`src/rtl/chess_pkg.sv`:
```
// Shared chess datapath definitions: piece codes, colour tests, ray tables
// and the move generator state encoding.
package chess_pkg;

    localparam logic [3:0] PC_EMPTY     = 4'h0;
    localparam logic [3:0] PC_W_PAWN    = 4'h1;
    localparam logic [3:0] PC_W_BISHOP  = 4'h2;
    localparam logic [3:0] PC_W_KNIGHT  = 4'h3;
    localparam logic [3:0] PC_W_ROOK    = 4'h4;
    localparam logic [3:0] PC_W_QUEEN   = 4'h5;
    localparam logic [3:0] PC_W_KING    = 4'h6;
    localparam logic [3:0] PC_B_PAWN    = 4'h7;
    localparam logic [3:0] PC_B_BISHOP  = 4'h8;
    localparam logic [3:0] PC_B_KNIGHT  = 4'h9;
    localparam logic [3:0] PC_B_ROOK    = 4'hA;
    localparam logic [3:0] PC_B_QUEEN   = 4'hB;
    localparam logic [3:0] PC_B_KING    = 4'hC;
    localparam logic [3:0] PC_EMPTY_ALT = 4'hD;

    localparam logic [5:0] W_KING_HOME = 6'd60;
    localparam logic [5:0] B_KING_HOME = 6'd4;

    localparam logic signed [3:0] Z  = 4'sd0;
    localparam logic signed [3:0] P1 = 4'sd1;
    localparam logic signed [3:0] P2 = 4'sd2;
    localparam logic signed [3:0] M1 = -4'sd1;
    localparam logic signed [3:0] M2 = -4'sd2;

    typedef enum logic [2:0] {
        PT_NONE, PT_PAWN, PT_BISHOP, PT_KNIGHT, PT_ROOK, PT_QUEEN, PT_KING
    } piece_t;

    typedef enum logic [2:0] {
        ST_IDLE, ST_INIT, ST_STEP, ST_WAIT, ST_EVAL, ST_NEXTDIR, ST_FIN
    } state_t;

    typedef struct packed {
        logic signed [3:0] dr;
        logic signed [3:0] dc;
    } delta_t;

    function automatic logic is_empty(input logic [3:0] c);
        return (c == PC_EMPTY) || (c == PC_EMPTY_ALT);
    endfunction

    function automatic logic is_white(input logic [3:0] c);
        return (c >= PC_W_PAWN) && (c <= PC_W_KING);
    endfunction

    function automatic logic is_black(input logic [3:0] c);
        return (c >= PC_B_PAWN) && (c <= PC_B_KING);
    endfunction

    function automatic logic is_enemy(input logic [3:0] mover, input logic [3:0] c);
        return (is_white(mover) && is_black(c)) || (is_black(mover) && is_white(c));
    endfunction

    function automatic piece_t piece_type(input logic [3:0] c);
        case (c)
            PC_W_PAWN,   PC_B_PAWN:   return PT_PAWN;
            PC_W_BISHOP, PC_B_BISHOP: return PT_BISHOP;
            PC_W_KNIGHT, PC_B_KNIGHT: return PT_KNIGHT;
            PC_W_ROOK,   PC_B_ROOK:   return PT_ROOK;
            PC_W_QUEEN,  PC_B_QUEEN:  return PT_QUEEN;
            PC_W_KING,   PC_B_KING:   return PT_KING;
            default:                  return PT_NONE;
        endcase
    endfunction

    // Index 0 = N, proceeding clockwise to 7 = NW.
    function automatic delta_t dir_delta(input logic [2:0] d);
        case (d)
            3'd0:    return '{dr: M1, dc: Z };
            3'd1:    return '{dr: M1, dc: P1};
            3'd2:    return '{dr: Z,  dc: P1};
            3'd3:    return '{dr: P1, dc: P1};
            3'd4:    return '{dr: P1, dc: Z };
            3'd5:    return '{dr: P1, dc: M1};
            3'd6:    return '{dr: Z,  dc: M1};
            default: return '{dr: M1, dc: M1};
        endcase
    endfunction

    function automatic delta_t knight_delta(input logic [2:0] d);
        case (d)
            3'd0:    return '{dr: M2, dc: M1};
            3'd1:    return '{dr: M2, dc: P1};
            3'd2:    return '{dr: M1, dc: P2};
            3'd3:    return '{dr: P1, dc: P2};
            3'd4:    return '{dr: P2, dc: P1};
            3'd5:    return '{dr: P2, dc: M1};
            3'd6:    return '{dr: P1, dc: M2};
            default: return '{dr: M1, dc: M2};
        endcase
    endfunction

    // Pawns reuse the ray table: straight ahead plus the two forward diagonals.
    function automatic logic [7:0] dir_set(input piece_t pt, input logic white);
        case (pt)
            PT_NONE:   return 8'h00;
            PT_ROOK:   return 8'h55;
            PT_BISHOP: return 8'hAA;
            PT_PAWN:   return white ? 8'h83 : 8'h38;
            default:   return 8'hFF;
        endcase
    endfunction

    function automatic logic [2:0] lowest_dir(input logic [7:0] m);
        logic [2:0] d;
        logic       found;
        d     = '0;
        found = 1'b0;
        for (int unsigned i = 0; i < 8; i++) begin
            if (m[i] && !found) begin
                d     = 3'(i);
                found = 1'b1;
            end
        end
        return d;
    endfunction

endpackage

```
`src/rtl/movegen_step.sv`:
```
// Origin square plus signed row/col delta; flags results that leave the board.
module movegen_step
    import chess_pkg::*;
(
    input  logic [5:0] origin,
    input  delta_t     delta,
    output logic [5:0] square,
    output logic       on_board
);

    logic signed [3:0] row;
    logic signed [3:0] col;

    // Reachable results span -4..11, so bit 3 alone marks anything outside 0..7.
    always_comb begin
        row      = $signed({1'b0, origin[5:3]}) + delta.dr;
        col      = $signed({1'b0, origin[2:0]}) + delta.dc;
        on_board = !row[3] && !col[3];
        square   = {row[2:0], col[2:0]};
    end

endmodule

```
`src/rtl/move_generator.sv`:
```
// Legal-target generator: walks piece rays over the board lookup port and
// builds a 64-bit target mask. Castling probes are built with MOVEGEN_CASTLE_EN.
module move_generator
    import chess_pkg::*;
#(
    parameter int unsigned RD_LAT = 1
) (
    input  logic        clk,
    input  logic        rst_n,
    input  logic        start,
    input  logic [5:0]  sel_pos,
    input  logic [3:0]  sel_code,
    input  logic        white_castle,
    input  logic        black_castle,
    output logic [5:0]  scan_xy,
    input  logic [3:0]  sq_code,
    output logic [63:0] possible_moves,
    output logic        busy,
    output logic        done
);

    localparam int unsigned WW = (RD_LAT > 1) ? $clog2(RD_LAT) : 1;
    localparam logic [WW-1:0] WAIT_LAST = WW'(RD_LAT - 1);

    state_t            state, state_nxt;
    logic [5:0]        org_pos, cur_pos, step_sq, step_origin, castle_mark_sq;
    logic [3:0]        piece;
    piece_t            ptype;
    logic              mover_white;
    logic [2:0]        dir, next_dir;
    logic [7:0]        dir_rem;
    logic              first_step, at_start;
    logic [WW-1:0]     wait_cnt;
    logic              wait_done;
    logic              in_castle, castle_side, castle_go, castle_last, castle_ok;
    logic [2:0]        cstep;
    logic signed [3:0] castle_dc;
    logic              sq_empty, sq_enemy, mark_hit, cont;
    delta_t            step_delta;
    logic              on_board, issue;

    assign ptype       = piece_type(piece);
    assign mover_white = is_white(piece);
    assign next_dir    = lowest_dir(dir_rem);
    assign wait_done   = (wait_cnt == WAIT_LAST);

`ifdef MOVEGEN_CASTLE_EN
    always_comb begin
        castle_go = 1'b0;
        if (ptype == PT_KING) begin
            if (mover_white) castle_go = (org_pos == W_KING_HOME) && !white_castle;
            else             castle_go = (org_pos == B_KING_HOME) && !black_castle;
        end
    end
`else
    logic unused_castle;
    assign castle_go     = 1'b0;
    assign unused_castle = white_castle ^ black_castle;
`endif

    // First probe of a ray starts from the origin; continuations from the last probe.
    always_comb begin
        castle_dc   = castle_side ? -$signed({1'b0, cstep}) : $signed({1'b0, cstep});
        step_origin = (state == ST_EVAL) ? cur_pos : org_pos;
        step_delta  = dir_delta(dir);
        if (in_castle)               step_delta = '{dr: Z, dc: castle_dc};
        else if (ptype == PT_KNIGHT) step_delta = knight_delta(dir);
    end

    movegen_step u_step (
        .origin   (step_origin),
        .delta    (step_delta),
        .square   (step_sq),
        .on_board (on_board)
    );

    always_comb begin
        sq_empty = is_empty(sq_code);
        sq_enemy = is_enemy(piece, sq_code);
        at_start = (org_pos[5:3] == (mover_white ? 3'd6 : 3'd1));
        mark_hit = 1'b0;
        cont     = 1'b0;
        unique case (ptype)
            PT_PAWN: begin
                if (!dir[0]) begin
                    mark_hit = sq_empty;
                    cont     = sq_empty && first_step && at_start;
                end else begin
                    mark_hit = sq_enemy;
                end
            end
            PT_KING, PT_KNIGHT: mark_hit = sq_empty || sq_enemy;
            default: begin
                mark_hit = sq_empty || sq_enemy;
                cont     = sq_empty;
            end
        endcase
        castle_last    = castle_side ? (cstep == 3'd4) : (cstep == 3'd3);
        castle_ok      = castle_last ? (sq_code == (mover_white ? PC_W_ROOK : PC_B_ROOK)) : sq_empty;
        castle_mark_sq = castle_side ? (org_pos - 6'd2) : (org_pos + 6'd2);
    end

    always_ff @(posedge clk or negedge rst_n) begin
        if (!rst_n) state <= ST_IDLE;
        else        state <= state_nxt;
    end

    always_comb begin
        state_nxt = state;
        unique case (state)
            ST_IDLE:    if (start) state_nxt = ST_INIT;
            ST_INIT:    state_nxt = (ptype == PT_NONE) ? ST_FIN : ST_NEXTDIR;
            ST_NEXTDIR: begin
                if (in_castle)             state_nxt = castle_side ? ST_FIN : ST_STEP;
                else if (dir_rem != '0)    state_nxt = ST_STEP;
                else if (castle_go)        state_nxt = ST_STEP;
                else                       state_nxt = ST_FIN;
            end
            ST_STEP:    state_nxt = on_board ? ST_WAIT : ST_NEXTDIR;
            ST_WAIT:    if (wait_done) state_nxt = ST_EVAL;
            ST_EVAL: begin
                if (in_castle) state_nxt = (castle_ok && !castle_last) ? ST_STEP : ST_NEXTDIR;
                else           state_nxt = (cont && on_board) ? ST_WAIT : ST_NEXTDIR;
            end
            ST_FIN:     state_nxt = ST_IDLE;
            default:    state_nxt = ST_IDLE;
        endcase
    end

    always_comb begin
        busy  = (state != ST_IDLE);
        done  = (state == ST_FIN);
        issue = ((state == ST_STEP) || (state == ST_EVAL)) && (state_nxt == ST_WAIT);
    end

    always_ff @(posedge clk or negedge rst_n) begin
        if (!rst_n) begin
            org_pos        <= '0;
            piece          <= '0;
            cur_pos        <= '0;
            dir            <= '0;
            dir_rem        <= '0;
            first_step     <= 1'b0;
            wait_cnt       <= '0;
            in_castle      <= 1'b0;
            castle_side    <= 1'b0;
            cstep          <= '0;
            scan_xy        <= '0;
            possible_moves <= '0;
        end else begin
            if (issue) begin
                scan_xy  <= step_sq;
                cur_pos  <= step_sq;
                wait_cnt <= '0;
            end
            unique case (state)
                ST_IDLE: begin
                    if (start) begin
                        org_pos        <= sel_pos;
                        piece          <= sel_code;
                        possible_moves <= '0;
                        in_castle      <= 1'b0;
                        castle_side    <= 1'b0;
                        cstep          <= '0;
                    end
                end
                ST_INIT: dir_rem <= dir_set(ptype, mover_white);
                ST_NEXTDIR: begin
                    if (in_castle) begin
                        castle_side <= 1'b1;
                        cstep       <= 3'd1;
                    end else if (dir_rem != '0) begin
                        dir               <= next_dir;
                        dir_rem[next_dir] <= 1'b0;
                        first_step        <= 1'b1;
                    end else if (castle_go) begin
                        in_castle   <= 1'b1;
                        castle_side <= 1'b0;
                        cstep       <= 3'd1;
                    end
                end
                ST_WAIT: wait_cnt <= wait_cnt + 1'b1;
                ST_EVAL: begin
                    if (in_castle) begin
                        if (castle_ok && castle_last)  possible_moves[castle_mark_sq] <= 1'b1;
                        if (castle_ok && !castle_last) cstep <= cstep + 3'd1;
                    end else begin
                        if (mark_hit) possible_moves[cur_pos] <= 1'b1;
                        if (issue)    first_step <= 1'b0;
                    end
                end
                default: ;
            endcase
        end
    end

endmodule

```
`config.mk`:
```
export PLATFORM = asap7
export DESIGN_NAME = move_generator
export DESIGN_NICKNAME = d
export VERILOG_FILES = /design/src/rtl/chess_pkg.sv /design/src/rtl/movegen_step.sv /design/src/rtl/move_generator.sv
export SDC_FILE = /design/constraint.sdc
export NUM_CORES = 1
export LEC_CHECK = 0
export BUFFER_PORTS_ARGS = -buffer_cell BUFx3_ASAP7_75t_R
export CORE_MARGIN = 1.5
export CORE_UTILIZATION = 40
export CORNER = TC
export DETAILED_ROUTE_END_ITERATION = 10
export SYNTH_ARGS = -nofsm -noshare
export SYNTH_HDL_FRONTEND = slang
export SYNTH_SLANG_ARGS = --single-unit
export TNS_END_PERCENT = 20
```
`constraint.sdc`:
```
# times in ps, capacitances in fF
create_clock -name clk -period 720 [get_ports clk]
set_input_delay 72 -clock clk [delete_from_list [all_inputs] [get_ports clk]]
set_output_delay 72 -clock clk [all_outputs]
set_load 2 [all_outputs]
```
* Word level (Yosys, flattened, before mapping)
Memory sizes are Yosys's and may differ from the RTL's. Cells that the tools add are included.
Word-level totals: memory bits (read-only) 48, memories 1, bits in registers 101, input bits 19
Memory list:
- (no name shown) | words 16, width 3, read ports 1, clocked after memory_dff 0, wr ports 0, RTL line chess_pkg.sv:59 | case (c)
Operators by class: order comparisons 14, add/subtract/negate cells 7, mux-type cells 72, bitwise operators 5, reduce and logical (&&, ||, !) cells 58, equality and inequality tests 33
Operators by type and width (number):
- 64-bit two-way mux | 4
- 64-bit OR | 2
- 64-bit case mux with 2 select lines | 1
- 8-bit case mux with 7 select lines | 2
- 3-bit two-way mux | 20
- 8-bit two-way mux | 5
- 8-bit case mux with 4 select lines | 1
- 3-bit == test (second input constant) | 9
- 3-bit by 2-bit == test with 1-bit output (second input constant) | 8
- 1-bit two-way mux | 24
- 1-bit logical AND | 23
- 3-bit case mux with 6 select lines | 1
- 2-bit inequality test (second input constant) | 8
- 8-bit case mux with 2 select lines | 1
- 6-bit by 7-bit less-than comparator with 1-bit output (second input constant) | 2
- 1-bit demux with 6-bit select | 2
- 6-bit by 1-bit greater-or-equal comparator with 1-bit output (second input constant) | 2
- 6-bit two-way mux | 2
- 1-bit zero test | 10
- 5-bit AND reduction | 2
- 2-bit nonzero test | 5
- 3-bit by 1-bit == test with 1-bit output (second input constant) | 3
- 3-bit zero test | 3
- 3-bit case mux with 3 select lines | 1
- other kinds (32) | 48

* Depth between registers and ports, before layout
Gate-level depths: netlist (run 1).
depth in word-level cells 31, depth in mapped cells 14, depth with buffers taken out 13

* By module
From an unflattened synthesis (run 1), not the netlist that was laid out.
Second synthesis, totals: cell total of the unflattened synthesis 512, area total of the unflattened synthesis 74.810 um2
Modules (own cells, without submodules):
- move_generator | area each 71.267 um2, instances 1, cells each 481
- movegen_step | area each 3.543 um2, instances 1, cells each 31

* Worst setup path before layout (run 1)
No wires, ideal clock.
path kind register to register, from register state[1], to register cur_pos[0], setup time 25.0 ps, period minus slack after synthesis 518.9 ps, required time 695.0 ps, buffers on the path 1, setup slack 201.1 ps, stages on the path, launching flop included 14, arrival 493.8 ps, path through DFFASRHQNx1 INVx1 OR3x1 BUFx2 AO21x1 NOR2x1 FAx1 NAND2x1 OR5x1 AO22x1 OA211x2 AND3x2 OA211x2 AOI21x1
On the way: cells in the longest elaborated chain, start to end 11
Ends and longest elaborated chain:
- start: declaration | RTL line move_generator.sv:25 | state_t state, state_nxt;
- start signal: assignment | RTL line move_generator.sv:105 | else state <= state_nxt;
- 3-bit == test | RTL line move_generator.sv:64, move_generator.sv:110, move_generator.sv:133
- 6-bit two-way mux | RTL line move_generator.sv:64 | step_origin = (state == ST_EVAL) ? cur_pos : org_pos;
- 4-bit adder (on tied branches) | RTL line movegen_step.sv:16, movegen_step.sv:17
- 1-bit zero test | RTL line movegen_step.sv:18 | on_board = !row[3] && !col[3];
- 1-bit logical AND | RTL line movegen_step.sv:18
- 1-bit logical AND | RTL line move_generator.sv:123 | else state_nxt = (cont && on_board) ? ST_WAIT : ST_NEXTDIR;
- 3-bit two-way mux | RTL line move_generator.sv:123
- 3-bit two-way mux | RTL line move_generator.sv:122 | if (in_castle) state_nxt = (castle_ok && !castle_last) ? ST_STEP : ST_NEXTDIR;
- 3-bit case mux with 6 select lines | RTL line move_generator.sv:110 | unique case (state)
- 3-bit by 2-bit == test with 1-bit output | RTL line move_generator.sv:133 | issue = ((state == ST_STEP) || (state == ST_EVAL)) && (state_nxt == ST_WAIT);
- 1-bit logical AND | RTL line move_generator.sv:133
- end signal: assignment | RTL line move_generator.sv:153 | cur_pos <= step_sq;
- end: declaration | RTL line move_generator.sv:26 | logic [5:0] org_pos, cur_pos, step_sq, step_origin, castle_mark_sq;
Several ways; a longest one is shown, not always the timed one. A chain may end at the register's enable or synchronous reset.

* Worst setup path after layout (run 1)
from register piece[1], to register cur_pos[5]
On the way: cells in the longest elaborated chain, start to end 13
Ends and longest elaborated chain:
- start: declaration | RTL line move_generator.sv:27 | logic [3:0] piece;
- start signal: assignment | RTL line move_generator.sv:160 | piece <= sel_code;
- memory 16 x 3 bit (tied with other cells)
- 3-bit by 2-bit == test with 1-bit output / 1-bit logical AND (equally long branches) | RTL line move_generator.sv:67, move_generator.sv:83, chess_pkg.sv:47
- 8-bit two-way mux / 3-bit two-way mux (equally long branches) | RTL line move_generator.sv:67, move_generator.sv:80
- 8-bit two-way mux / 3-bit == test (equally long branches) | RTL line move_generator.sv:66, move_generator.sv:80
- 4-bit adder (tied with other cells) | RTL line movegen_step.sv:16 | row = $signed({1'b0, origin[5:3]}) + delta.dr;
- 1-bit zero test / 1-bit two-way mux (equally long branches) | RTL line movegen_step.sv:18, move_generator.sv:85
- 1-bit logical AND / 1-bit case mux with 2 select lines (equally long branches) | RTL line movegen_step.sv:18, move_generator.sv:83
- 1-bit logical AND | RTL line move_generator.sv:123
- 3-bit two-way mux | RTL line move_generator.sv:123
- 3-bit two-way mux | RTL line move_generator.sv:122
- 3-bit case mux with 6 select lines | RTL line move_generator.sv:110
- 3-bit by 2-bit == test with 1-bit output | RTL line move_generator.sv:133
- 1-bit logical AND | RTL line move_generator.sv:133
Several ways; a longest one is shown, not always the timed one.

==> run_results.csv, run 1 <==
group,metric,value,unit
routing,wirelength,1710,um
timing,drv_slew,0,
job,drv_cap,0,
critical_path,critPathLaunchType,"flop",
die,ios,91,
timing,min_period,580,ps
cells_and_area,synthToLayoutAreaGrowth,18.0,%
logic_synthesis,synthArstFlopShare,100,%
placed_design,dp_hpwl,1270,um
hold_path,hp-class,"in -> reg",
power_and_ir_drop,powerDensity,7660,nW/um^2
logic_synthesis,synth_most_common_cell,"DFFASRHQNx1",
logic_synthesis,yosysUniqueCellTypes,44,
placed_design,routabilityCongestion,0.564,
routing,wl_m2,693,um
grt,track_usage,6.96,%
grt,grt_overflow,0,
grt,grt_pass1_vias,5155,
logic_synthesis,avgSynthCellArea,0.143,sq um
cells_and_area,fin_nets,758,
routing,wl_m4,100,um
critical_path,path_cells,"XNOR2x1 > NOR3x1 > OA21x2 > OR3x1 > FAx1 > NAND2x1 > OR5x1 > AO22x1 > OA211x2 > AND3x2 > NAND2x2 > AO21x2",
timing,slew_headroom,32.7,%
routing,drtPass1Iterations,4,
routing,drt_iter0_markers,130,
logic_synthesis,synth_area_leaders,"DFFASRHQNx1 45%, OA21x2 9.4%, NOR2x2 8.8%",
placed_design,placedCellCount,830,
die,die_h,17.3,um
logic_synthesis,synth-main-ff-cell,"DFFASRHQNx1",
clock_tree,ctsHoldBuffers,0,
timing,max_freq,1730,MHz
logic_synthesis,syn-cell-area,81.3,sq um
logic_synthesis,ys_seq_area_share,44.8,%
critical_path,path_max_fanout,13,
critical_path,cp_num_buf_inv,0,
timing,tightest_slew,215,ps
die,dieArea,298,sq um
grt,grt_pass1_wl,2710,um
die,die_w,17.3,um
logic_synthesis,yosys_warnings,1,
clock_tree,post_cts_resized,0,
critical_path,crit_type,"reg -> reg",
placed_design,pre_cts_slack,141,ps
critical_path,cp_slowest_stage_delay,115,ps
clock_tree,cts_inserted_buffers,9,
clock_tree,clk_path_buf_depth,2,
placed_design,io_buffers,88,
routing,via_per_inst,6.57,
critical_path,required,770,ps
power_and_ir_drop,p_leak,75.8,nW
logic_synthesis,netlist_instances,567,
clock_tree,post-cts-setup-buffers,0,
cells_and_area,drive_gt1_share,37.4,%
timing,setup_viol,0,
clock_tree,clock_latency,67,ps
outcome,status,"complete, no violations",
timing,finalWorstSetupSlack,140,ps
critical_path,slowest_stage,"DFFASRHQNx1",
clock_tree,clock_sinks,96,
critical_path,cp_top_family,"simple AND/OR/NAND/NOR gates",
timing,rsz0062_at_grt,"no",
routing,vias,5554,
die,floorplan.initialDensity,40.8,%
routing,routedWlPerCell,2.02,um
clock_tree,cts_tree,"done",
cells_and_area,stdcell_count,845,
die,core_area,199,sq um
power_and_ir_drop,ir_worst_vdd,1880,uV
cells_and_area,diodes,0,
clock_tree,path_clk_slew,27,ps
critical_path,end_kind,"flop",
timing,fin_tns_setup,0,ps
grt,grt_max_degree,50,
timing,hold_viol,0,
routing,drc,0,
timing,skew,5.78,ps
die,rows,52,
routing,wl_m3,870,um
logic_synthesis,yosys.area.top_type,"DFFASRHQNx1",
logic_synthesis,synth_common_cells,"96 x DFFASRHQNx1, 92 x INVx1, 75 x OA21x2, 49 x NOR2x2, 36 x AO21x1",
routing,drtAntennaViolNets,0,
clock_tree,cts_root_buf,"BUFx4",
clock_tree,cts_max_level,3,
logic_synthesis,yosysTopAreaCellShare,44.8,%
critical_path,cp.arrival,629,ps
logic_synthesis,ys_ff_latch,96,
timing,min_period_over_period,80.5,%
-- logic make-up after synthesis --
| logic type | Yosys count | share of synthesized area (%) |
|---|---|---|
| compound gates | 157 | 20.9 |
| xor+xnor | 7 | 1.42 |
| fa+ha+maj | 2 | 0.502 |
| buf+inv | 121 | 8.05 |
| flops | 96 | 44.8 |
| other cells | 1 | 0.0538 |
| simple gates | 183 | 24.3 |
-- registers in the layout, summed over array words and instances (netlist names) --
name / count
org_pos: 6
possible_moves: 64
dir: 3
piece: 4
state: 3
dir_rem: 8
cur_pos: 6
first_step: 1
wait_cnt: 1
-- area by class of cell --
| class | count | area (sq um) |
|---|---|---|
| Fill cell | 1050 | 103 |
| Multi-Input combinational cell | 349 | 38.3 |
| Sequential cell | 96 | 36.4 |
| Timing Repair Buffer | 93 | 8.25 |
| Tie cell | 96 | 4.20 |
| Inverter | 92 | 4.02 |
| Tap cell | 104 | 3.03 |
| Clock buffer | 12 | 1.40 |
| Clock inverter | 3 | 0.292 |
-- where the power goes --
| part | internal (W) | switching, W | total [W] |
|---|---|---|---|
| Sequential | 0.000168 | 0.0000613 | 0.000230 |
| Clock | 0.0000379 | 0.0000541 | 0.0000920 |
| Combinational | 0.000189 | 0.000224 | 0.000413 |
-- path summary, 6_finish.rpt --
| kind | startpoint | endpoint | slack, ps | depth (start not counted) |
|---|---|---|---|---|
| setup / recovery | piece[1] | cur_pos[5] | 140 | 12 |
| hold / removal | sel_code[2] | piece[2] | 21 | 2 |
| setup reg to reg | piece[1] | cur_pos[5] | 140 | 12 |
| hold reg to reg | first_step | first_step | 66 | 1 |
| max in group asynchronous | rst_n | possible_moves[44] | 558 | 2 |
| min in group asynchronous | rst_n | possible_moves[32] | 22 | 1 |
-- placed cells by master, fill, tap and decap left out, types with 3 or more instances in the layout --
| cell | count |
|---|---|
| DFFASRHQNx1 | 96 |
| OR3x1 | 19 |
| NAND2x1 | 18 |
| XNOR2x2 | 3 |
| OR4x1 | 6 |
| OR2x2 | 4 |
| OA21x2 | 75 |
| AO21x1 | 36 |
| BUFx3 | 91 |
| BUFx4 | 9 |
| INVx1 | 92 |
| OA211x2 | 12 |
| AOI21x1 | 8 |
| NOR2x1 | 35 |
| TIEHIx1 | 96 |
| NOR2x2 | 49 |
| OAI21x1 | 8 |
| AND4x1 | 3 |
| OR5x1 | 10 |
| OA31x2 | 3 |
| AND3x1 | 19 |
| AND2x2 | 11 |
-- worst register-to-register path, delay by kind of cell (launching register included) --
| kind | cells | stage delay [ps] |
|---|---|---|
| xor gates and xnor gates | 1 | 51 |
| and+or+nand+nor | 6 | 206 |
| AOI/OAI and AO/OA | 4 | 131 |
| DFF | 1 | 115 |
| adders and majority gates | 1 | 61 |
-- metrics by stage --
stage          power, W  util [%]  instance area [sq um]  hold WS, ps
5_1_grt        0.000766      48.1                   95.9         13.9
4_1_cts        0.000737      48.1                   95.9         18.7
6_report       0.000735      48.1                   95.9         21.5
3_5_place_dp   0.000647      47.3                   94.2         67.6
3_3_place_gp   0.000642      47.3                   94.2         66.6
2_1_floorplan  0.000586         -                   85.5         50.8
-- routing by layer --
layer	vias up	part of all wire, %	GRT usage (%)
M7	-	0	0
M2	3135	41	16.1
M6	0	0	0
M5	0	2.7	2.02
M1	2106	-	-
M4	56	5.8	1.61
M3	257	51	14.2
Note: power is estimated with default switching activity, not from simulation.
==> run 2: changes to the inputs <==
- clock period: 720 -> 610 ps (I/O delays scaled with it)
==> run_results.csv, run 2 (synthesis gave the netlist of run 1 again) <==
group,metric,value,unit
outcome,status,"complete, no violations",
cells_and_area,fin_nets,766,
cells_and_area,layout_commonest_cell,"BUFx3",
grt,grt_pass1_wl,2710,um
critical_path,path_max_fanout,14,
clock_tree,path_clk_slew,30,ps
cells_and_area,top_regs,"possible_moves x64, dir_rem x8",
timing,rsz0062_at_grt,"no",
critical_path,cp_num_buf_inv,3,
critical_path,slowest_stage,"DFFASRHQNx1",
routing,drt_iter0_markers,105,
timing,tightest_slew,237,ps
timing,fin_tns_setup,0,ps
timing,min_period_over_period,85.0,%
clock_tree,clock_sinks,96,
critical_path,end_kind,"flop",
cells_and_area,top_register,"possible_moves",
grt,grt_max_degree,63,
clock_tree,post-cts-setup-buffers,0,
cells_and_area,drive_gt1_share,38.1,%
routing,drc,0,
routing,wl_m2,678,um
clock_tree,post_cts_resized,0,
clock_tree,cts_root_buf,"BUFx4",
die,ios,91,
routing,drtPass1Iterations,4,
grt,track_usage,7.01,%
cells_and_area,final_core_util,48.5,%
clock_tree,cts_inserted_buffers,9,
die,dieArea,298,sq um
cells_and_area,synthToLayoutAreaGrowth,18.9,%
die,rows,52,
routing,wl_m4,116,um
routing,routedWlPerCell,2.01,um
clock_tree,clk_path_buf_depth,2,
power_and_ir_drop,powerDensity,9010,nW/um^2
power_and_ir_drop,ir_worst_vdd,2350,uV
routing,vias,5638,
die,die_w,17.3,um
timing,setup_viol,0,
placed_design,dp_hpwl,1280,um
routing,wl_m3,878,um
timing,skew,5.83,ps
clock_tree,cts_max_level,3,
clock_tree,cts_tree,"done",
placed_design,io_buffers,88,
power_and_ir_drop,p_leak,76.5,nW
die,die_h,17.3,um
cells_and_area,mostFrequentLayoutCells,"99 x BUFx3, 96 x DFFASRHQNx1, 96 x TIEHIx1",
die,core_area,199,sq um
timing,slew_headroom,26.0,%
clock_tree,ctsHoldBuffers,0,
critical_path,required,663,ps
timing,min_period,518,ps
grt,grt_overflow,0,
cells_and_area,diodes,0,
routing,drtAntennaViolNets,0,
grt,grt_pass1_vias,5133,
hold_path,hp-class,"in -> reg",
critical_path,path_cells,"BUFx3 > INVx1 > OR3x1 > BUFx3 > AO21x1 > NOR2x1 > FAx1 > OR2x2 > AO31x2 > AND4x1 > AO21x1 > AND3x2 > AND4x2 > AO21x2",
critical_path,crit_type,"reg -> reg",
critical_path,critPathLaunchType,"flop",
routing,via_per_inst,6.61,
timing,hold_viol,0,
critical_path,cp_top_family,"simple AND/OR/NAND/NOR gates",
placed_design,routabilityCongestion,0.564,
timing,drv_slew,0,
clock_tree,clock_latency,68,ps
critical_path,cp_slowest_stage_delay,60,ps
cells_and_area,largest_reg_flops,64,
routing,wirelength,1720,um
die,floorplan.initialDensity,40.8,%
timing,max_freq,1930,MHz
critical_path,cp.arrival,571,ps
job,drv_cap,0,
-- run 2: final timing paths --
check                             from                  to  slack [ps]  depth (start not counted)
setup / recovery              state[0]          cur_pos[2]          92                         14
hold / removal             sel_code[2]            piece[2]           9                          2
setup reg to reg              state[0]          cur_pos[2]          92                         14
hold reg to reg             first_step          first_step          65                          1
max in group asynchronous        rst_n  possible_moves[47]         464                          2
min in group asynchronous        rst_n  possible_moves[33]           9                          1
-- run 2: layout make-up --
type / instances / area [sq um]
Inverter: 92 / 4.02
Tap cell: 104 / 3.03
Timing Repair Buffer: 101 / 8.95
Clock inverter: 6 / 0.846
Fill cell: 1052 / 103
Clock buffer: 9 / 0.919
Multi-Input combinational cell: 349 / 38.3
Tie cell: 96 / 4.20
Sequential cell: 96 / 36.4
-- run 2: layer usage --
metal	part of all wire (%)	vias up	GRT usage [%]
M1	-	2122	-
M4	6.8	60	1.80
M7	0	-	0
M3	51	268	14.6
M6	0	0	0
M2	39	3188	15.9
M5	2.6	0	1.70
-- run 2: worst register-to-register path: cells and delay by family (launching register included) --
kind,cells,stage delay (ps)
AO/OA/AOI/OAI,4,89
buffers and inverters,3,105
adder cells (fa/ha/maj),1,40
flip-flops,1,60
AND/OR/NAND/NOR,6,211
-- run 2: where the power goes --
part	switching [W]	internal, W	total [W]
Sequential	0.0000529	0.000199	0.000251
Clock	0.0000691	0.0000333	0.000102
Combinational	0.000286	0.000232	0.000517
Total	0.000408	0.000463	0.000871
-- run 2: per-stage QoR --
stage	instance area [sq um]	power (W)	hold WS (ps)	setup slack (ps)	cells
after global placement	94.9	0.000768	64.5	103	838
final	96.7	0.000871	8.63	91.6	853
after floorplan	85.5	0.000692	39.8	91.1	662
after global routing	96.7	0.000907	2.80	79.0	853
after CTS	96.7	0.000875	6.00	96.2	853
after detailed placement	94.9	0.000774	64.1	97.5	838
